**config.mk**
```make
export PLATFORM = asap7
export DESIGN_NAME = arith_select_pipe
export DESIGN_NICKNAME = d
export VERILOG_FILES = /design/src/rtl/arith_select_pipe.sv
export SDC_FILE = /design/constraint.sdc
export NUM_CORES = 1
export LEC_CHECK = 0
export BUFFER_PORTS_ARGS = -buffer_cell BUFx4_ASAP7_75t_R
export CAP_MARGIN = 20
export CELL_PAD_IN_SITES_DETAIL_PLACEMENT = 1
export CELL_PAD_IN_SITES_GLOBAL_PLACEMENT = 2
export CORE_MARGIN = 0.5
export CORE_UTILIZATION = 30
export CORNER = BC
export CTS_BUF_LIST = BUFx4_ASAP7_75t_R
export CTS_CLUSTER_SIZE = 10
export DETAILED_ROUTE_END_ITERATION = 10
export PLACE_DENSITY_LB_ADDON = 0.1
export SYNTH_ARGS = -nofsm -noshare
export SYNTH_HDL_FRONTEND = slang
export SYNTH_SLANG_ARGS = --single-unit
```
**constraint.sdc**
```tcl
# times in ps, capacitances in fF
create_clock -name clk -period 1030 [get_ports clk]
set_clock_uncertainty 15 [all_clocks]
set_input_delay 0 -clock clk [delete_from_list [all_inputs] [get_ports clk]]
set_output_delay 0 -clock clk [all_outputs]
set_load 1 [all_outputs]
```
**src/rtl/arith_select_pipe.sv**
```systemverilog
// Two-stage add/subtract/select/accumulate datapath with valid/ready handshake on both sides.
// Optional debug outputs (stage-1 operands, accumulator, transfer count) are enabled by ARITH_SELECT_PIPE_MONITOR_EN.
module arith_select_pipe #(
  parameter int WIDTH    = 8,
  parameter int SATURATE = 0
) (
  input  logic             clk,
  input  logic             reset,
  input  logic             in_valid,
  output logic             in_ready,
  input  logic [1:0]       in_op,
  input  logic [WIDTH-1:0] in_a,
  input  logic [WIDTH-1:0] in_b,
  input  logic [WIDTH-1:0] in_c,
  input  logic             in_s,
  input  logic             in_clr,
  output logic             out_valid,
  input  logic             out_ready,
  output logic [WIDTH-1:0] out_data,
  output logic             out_carry,
  output logic             out_zero
`ifdef ARITH_SELECT_PIPE_MONITOR_EN
  ,
  output logic [WIDTH-1:0] mon_a,
  output logic [WIDTH-1:0] mon_b,
  output logic [WIDTH-1:0] mon_c,
  output logic             mon_s,
  output logic [WIDTH-1:0] mon_acc,
  output logic [15:0]      mon_count
`endif
);

  localparam logic [1:0] OP_ADD = 2'b00;
  localparam logic [1:0] OP_SUB = 2'b01;
  localparam logic [1:0] OP_SEL = 2'b10;
  localparam logic [1:0] OP_ACC = 2'b11;

  logic             s1_valid_r;
  logic [1:0]       s1_op_r;
  logic [WIDTH-1:0] s1_a_r;
  logic [WIDTH-1:0] s1_b_r;
  logic [WIDTH-1:0] s1_c_r;
  logic             s1_s_r;
  logic             s1_clr_r;

  logic             out_valid_r;
  logic [WIDTH-1:0] out_data_r;
  logic             out_carry_r;
  logic             out_zero_r;
  logic [WIDTH-1:0] acc_r;

  logic             advance_s;
  logic             in_fire_s;
  logic [WIDTH:0]   a_x_s;
  logic [WIDTH:0]   b_x_s;
  logic [WIDTH:0]   c_x_s;
  logic [WIDTH:0]   acc_x_s;
  logic [WIDTH:0]   raw_s;
  logic             carry_s;
  logic [WIDTH-1:0] result_s;
  logic [WIDTH-1:0] acc_next_s;

  // Handshake: output stage frees up when empty or drained; stage 1 accepts when empty or moving on.
  always_comb begin
    advance_s = !out_valid_r || out_ready;
    in_ready  = !s1_valid_r || advance_s;
    in_fire_s = in_valid && in_ready;
  end

  // Stage-1 operand capture.
  always_ff @(posedge clk or posedge reset) begin
    if (reset) begin
      s1_valid_r <= 1'b0;
      s1_op_r    <= 2'b00;
      s1_a_r     <= {WIDTH{1'b0}};
      s1_b_r     <= {WIDTH{1'b0}};
      s1_c_r     <= {WIDTH{1'b0}};
      s1_s_r     <= 1'b0;
      s1_clr_r   <= 1'b0;
    end else if (in_fire_s) begin
      s1_valid_r <= 1'b1;
      s1_op_r    <= in_op;
      s1_a_r     <= in_a;
      s1_b_r     <= in_b;
      s1_c_r     <= in_c;
      s1_s_r     <= in_s;
      s1_clr_r   <= in_clr;
    end else if (advance_s) begin
      s1_valid_r <= 1'b0;
    end
  end

  // Stage-2 arithmetic at WIDTH+1 bits so the top bit is the carry/borrow.
  always_comb begin
    a_x_s      = {1'b0, s1_a_r};
    b_x_s      = {1'b0, s1_b_r};
    c_x_s      = {1'b0, s1_c_r};
    acc_x_s    = {1'b0, acc_r};
    raw_s      = {(WIDTH+1){1'b0}};
    carry_s    = 1'b0;
    result_s   = {WIDTH{1'b0}};
    acc_next_s = acc_r;
    case (s1_op_r)
      OP_ADD: raw_s = a_x_s + b_x_s;
      OP_SUB: raw_s = a_x_s - c_x_s;
      OP_SEL: begin
        if (s1_s_r) begin
          raw_s = a_x_s - c_x_s;
        end else begin
          raw_s = a_x_s;
        end
      end
      OP_ACC: begin
        if (s1_clr_r) begin
          raw_s = a_x_s;
        end else begin
          raw_s = acc_x_s + a_x_s;
        end
      end
      default: raw_s = {(WIDTH+1){1'b0}};
    endcase
    carry_s = raw_s[WIDTH];
    // Carry on ADD/ACC clamps high, borrow on SUB/SEL clamps low.
    if (SATURATE != 0 && carry_s) begin
      if (s1_op_r == OP_ADD || s1_op_r == OP_ACC) begin
        result_s = {WIDTH{1'b1}};
      end else begin
        result_s = {WIDTH{1'b0}};
      end
    end else begin
      result_s = raw_s[WIDTH-1:0];
    end
    if (s1_op_r == OP_ACC) begin
      acc_next_s = result_s;
    end else if (s1_clr_r) begin
      acc_next_s = {WIDTH{1'b0}};
    end else begin
      acc_next_s = acc_r;
    end
  end

  // Output register and accumulator; both hold while downstream stalls.
  always_ff @(posedge clk or posedge reset) begin
    if (reset) begin
      out_valid_r <= 1'b0;
      out_data_r  <= {WIDTH{1'b0}};
      out_carry_r <= 1'b0;
      out_zero_r  <= 1'b1;
      acc_r       <= {WIDTH{1'b0}};
    end else if (advance_s) begin
      out_valid_r <= s1_valid_r;
      if (s1_valid_r) begin
        out_data_r  <= result_s;
        out_carry_r <= carry_s;
        out_zero_r  <= (result_s == {WIDTH{1'b0}});
        acc_r       <= acc_next_s;
      end
    end
  end

  assign out_valid = out_valid_r;
  assign out_data  = out_data_r;
  assign out_carry = out_carry_r;
  assign out_zero  = out_zero_r;

`ifdef ARITH_SELECT_PIPE_MONITOR_EN
  logic [15:0] mon_count_r;

  // Output transfer counter, wraps naturally at 16 bits.
  always_ff @(posedge clk or posedge reset) begin
    if (reset) begin
      mon_count_r <= 16'd0;
    end else if (out_valid_r && out_ready) begin
      mon_count_r <= mon_count_r + 16'd1;
    end
  end

  assign mon_a     = s1_a_r;
  assign mon_b     = s1_b_r;
  assign mon_c     = s1_c_r;
  assign mon_s     = s1_s_r;
  assign mon_acc   = acc_r;
  assign mon_count = mon_count_r;
`endif

endmodule

```
# Yosys cells after proc, flatten, opt, wreduce, memory -nomap -nowiden
# Index checks and enable logic that the tools add are counted.
# op_classes
add_sub_neg	3
mul	0
div_mod_pow	0
order_cmp	0
eq_ne	3
shifts	0
mux	7
n_bitwise	0
reduce_logical	11
# op_table
op	count
$pmux W9 S4	1
$add A8 B8 Y9	2
$mux W9	2
$mux W8	2
$sub A8 B8 Y9	1
$logic_not A8 Y1	1
$eq A2 B2 Y1 const B	2
$reduce_bool A2 Y1	2
$reduce_and A3 Y1	1
$eq A2 B1 Y1 const B	1
$logic_not A1 Y1	2
$logic_not A2 Y1	1
$logic_or A1 B1 Y1	2
$mux W1	2
$reduce_and A2 Y1	1
$logic_and A1 B1 Y1	1
# totals
ff_bits	48
latchBits	0
ram_bits	0
mem_bits_ro	0
elab_cells	36
memories	0

# Longest topological paths before layout
# depth
word_depth	5
depth_mapped	16

# Least setup slack after synthesis
# OpenSTA, ideal clock, no wires.
# synth_timing
kind	flip-flop to flip-flop
from	reg s1_a_r[1]
to	reg out_zero_r (netlist: out_zero)
t_arrival_ps	337.6
t_required_ps	1000.1
path_slack_ps	662.5
path_stages_with_launch	15
n_path_buf	0
period_less_slack_ps	367.5
path_cell_list	DFFASRHQNx1 > OA211x2 > OA221x2 > AOI211x1 > MAJx2 > OAI21x1 > OA21x2 > FAx1 > INVx1 > OA21x2 > OR3x1 > OA211x2 > AND5x1 > AND3x1 > AO32x2
# synth_between
elab_chain_cells	4
# synth_rtl
element	line	rtl
start: declaration	40	logic [WIDTH-1:0] s1_a_r;
start signal: assignment	75	s1_a_r <= {WIDTH{1'b0}};
start signal: assignment	83	s1_a_r <= in_a;
$add A8 B8 Y9 / $sub A8 B8 Y9 (equally long branches)	117, 105, 108	
$mux W9 (on tied branches)	114, 107	
$pmux W9 S4 (*)	103	case (s1_op_r)
$logic_not A8 Y1 (*)	155	out_zero_r <= (result_s == {WIDTH{1'b0}});
end signal: assignment	155	
end: declaration	49	logic out_zero_r;
# Mark *: on every way between the ends. The rest lies on a longest branch, timed or not.
# A chain may end at the register's enable or synchronous reset.

# Worst setup path after layout
# layout_timing
from	reg s1_a_r[2]
to	reg out_zero_r (netlist: out_zero)
# Same word-level chain as after synthesis.

==> results.sh <==
export IMPL_vdd_ir_drop_max_mv=0.985
export IMPL_worstMarginPinSlew_ps=228
export IMPL_synth_top_area_cell="DFFASRHQNx1"
export IMPL_die_w_um=14.3
export IMPL_grt_max_degree=49
export IMPL_power_density_nw_per_um2=4910
export IMPL_r2r_end="out_zero"
export IMPL_critPathKind="reg2reg"
export IMPL_multiInputGateArea_um2=31.0
export IMPL_fin_tns_setup_ps=0
export IMPL_hold_class="in2async"
export IMPL_clk_path_buf_depth=2
export IMPL_synth_top_area_share_pct=34.4
export IMPL_drtIter0Drc=113
export IMPL_core_um2=175
export IMPL_overflow=0
export IMPL_status="complete, but fails checks"
export IMPL_ys_ff_latch=48
export IMPL_regArea_um2=18.2
export IMPL_violations="hold timing"
export IMPL_power_uw=344
export IMPL_path_clk_slew_ps=23
export IMPL_vias=4261
export IMPL_detail_route_wl_per_cell_um=1.97
export IMPL_first_global_vias=4219
export IMPL_yosysWarnings=1
export IMPL_hold_violations=13
export IMPL_syn_avg_cell_area_um2=0.137
export IMPL_die_h_um=14.3
export IMPL_r2r_worst_path_cells=14
export IMPL_dieArea_um2=204
export IMPL_dp_hpwl_um=932
export IMPL_place_congestion=0.535
export IMPL_port_buffers=43
export IMPL_worst_setup_path_end_kind="flip-flop"
export IMPL_synth_area_um2=52.9
export IMPL_async_flop_share_pct=100
export IMPL_ys_flop_type="DFFASRHQNx1"
export IMPL_layout_common_cells="BUFx2, DFFASRHQNx1, TIEHIx1, BUFx4, INVx1"
export IMPL_cts_num_sinks=48
export IMPL_postSynthCellCount=385
export IMPL_cp_required_ps=1048
export IMPL_worst_ep_arrival_time_ps=429
export IMPL_layout_drive_gt1_share_pct=53.6
export IMPL_worst_setup_path_start_kind="flip-flop"
export IMPL_fmax_mhz=2440
export IMPL_ys_seq_area_share_pct=34.4
export IMPL_htree_levels=2
export IMPL_rrSetupSlack_ps=620
export IMPL_n_fill_cell=1141
export IMPL_io_pins=44
export IMPL_grt_pass1_wl_um=2140
export IMPL_grt_usage_pct=8.28
export IMPL_avgViaCountPerCell=6.25
export IMPL_drt_first_pass_iters=3
export IMPL_relSlewSlack_pct=28.7
export IMPL_cts_root_buf="BUFx4"
export IMPL_ant_nets=0
export IMPL_area_growth_pct=32.6
export IMPL_whs_ps=-3.20
export IMPL_crit_fanout=12
export IMPL_final_nets=620
export IMPL_setup_violations=0
export IMPL_drc_errors=0
export IMPL_routed_wl_um=1350
export IMPL_p_leak_nw=38.8
export IMPL_fin_crit_sh_pct=39.8
export IMPL_tritoncts="done"
export IMPL_rsz0062_at_grt="false"
export IMPL_synth_cell_types=43
export IMPL_insertion_delay_ps=46
export IMPL_initial_core_util_pct=30.2
export IMPL_numCtsBuffers=5
export IMPL_maxCapViolations=0
export IMPL_rr_startpoint="s1_a_r[2]"
export IMPL_period_minus_slack_ps=410
export IMPL_antenna_cells=0
export IMPL_row_count=49
export IMPL_synth_area_leaders="DFFASRHQNx1, OA21x2, XNOR2x2"
export IMPL_final_max_slew_violation_count=0
export IMPL_final_common_cell="BUFx2"
[worst max path at each step]
| stage | from | endpoint | cells after the start | slack [ps] |
|---|---|---|---|---|
| final | s1_a_r[2] | out_zero | 14 | 620 |
| after floorplan | s1_a_r[1] | out_zero | 14 | 663 |
| after detailed placement | s1_a_r[4] | out_zero | 15 | 624 |
| after global routing | s1_a_r[4] | out_zero | 15 | 606 |
| after global placement | s1_a_r[2] | out_zero | 14 | 627 |
| after CTS | s1_a_r[4] | out_zero | 15 | 620 |
[per-stage QoR]
stage / std cells / hold WS [ps] / utilization [%] / setup slack (ps) / instance area, um2
after global placement: 552 / -1.52 / 34.6 / 627 / 60.5
after global routing: 682 / 1.72 / 40.1 / 606 / 70.2
after floorplan: 432 / -19.3 / - / 663 / 55.0
after CTS: 673 / -9.02 / 39.7 / 620 / 69.5
final: 682 / -3.20 / 40.1 / 620 / 70.2
after detailed placement: 552 / -1.02 / 34.6 / 624 / 60.5
[final cells by class]
cell class	instances	share of cell area, %
flip-flops and latches	48	25.9
well taps	98	4.07
repair buffers	166	19.1
inverters	42	2.70
clock inverters	3	0.312
multi-input cells	272	44.2
clock buffers	5	0.727
tie cells	48	2.99
[critical path: stages (launching register included)]
cell         delay (ps)
DFFASRHQNx1          82
AO22x1               41
OA221x2              26
AOI211x1             17
MAJx2                23
OAI21x1               8
OA21x2               15
FAx1                 33
INVx1                14
OA21x2               17
OR3x1                11
OA211x2              19
AND5x1               30
AND3x1               22
AO32x2               21
[report_power, final]
| group | total (mW) | internal (mW) | switching (mW) |
|---|---|---|---|
| registers | 0.111 | 0.0844 | 0.0267 |
| clock network | 0.0389 | 0.0132 | 0.0257 |
| logic | 0.195 | 0.114 | 0.0801 |
| total | 0.344 | 0.212 | 0.132 |
[synthesized netlist by cell type, drive strengths merged, types with 3 or more instances]
cell       count
AO21          31
OR5            3
AND2          23
OR2            7
BUF           22
XNOR2         18
OAI21          6
FA             5
NAND2         21
DFFASRHQN     48
AO221          3
AND3          16
AOI21         14
OA31           3
OR3           13
MAJ           18
OA21          37
OA221          3
OR4            3
INV           42
OA22           4
NOR2           6
OA211         13
XOR2           6
[timing repair]
item,CTS,global route
setup buffers,0,0
gates resized for setup,0,0
hold buffers,113,9
hold endpoints to repair,82,9
[state kept, by name (all words and copies together), names as in the netlist]
| name | cells |
|---|---|
| acc_r | 8 |
| out_carry | 1 |
| s1_op_r | 2 |
| s1_a_r | 8 |
| s1_s_r | 1 |
| out_data | 8 |
| s1_valid_r | 1 |
| s1_clr_r | 1 |
| s1_c_r | 8 |
| out_zero | 1 |
| s1_b_r | 8 |
| out_valid | 1 |
[cell families (layout without fill, tap and decap cells)]
| logic type | Yosys count | after routing | share of synthesized area [%] |
|---|---|---|---|
| AOI/OAI and AO/OA | 127 | 127 | 27.9 |
| and+or+nand+nor | 98 | 98 | 17.0 |
| buffers and inverters | 64 | 216 | 6.94 |
| DFF | 48 | 48 | 34.4 |
| xor gates and xnor gates | 24 | 24 | 7.27 |
| adders and majority gates | 23 | 23 | 6.39 |
| other | 1 | 48 | 0.0826 |
[layer usage]
metal  wire length, um  up-vias  GRT usage [%]
M2                 566     2441           19.0
M1                   -     1679              -
M7                   0        -              0
M3                 709      117           17.6
M6                   0        0              0
M5                  19        0           1.51
M4                  50       24           1.76
No activity file was read; power rests on OpenSTA's default activity.
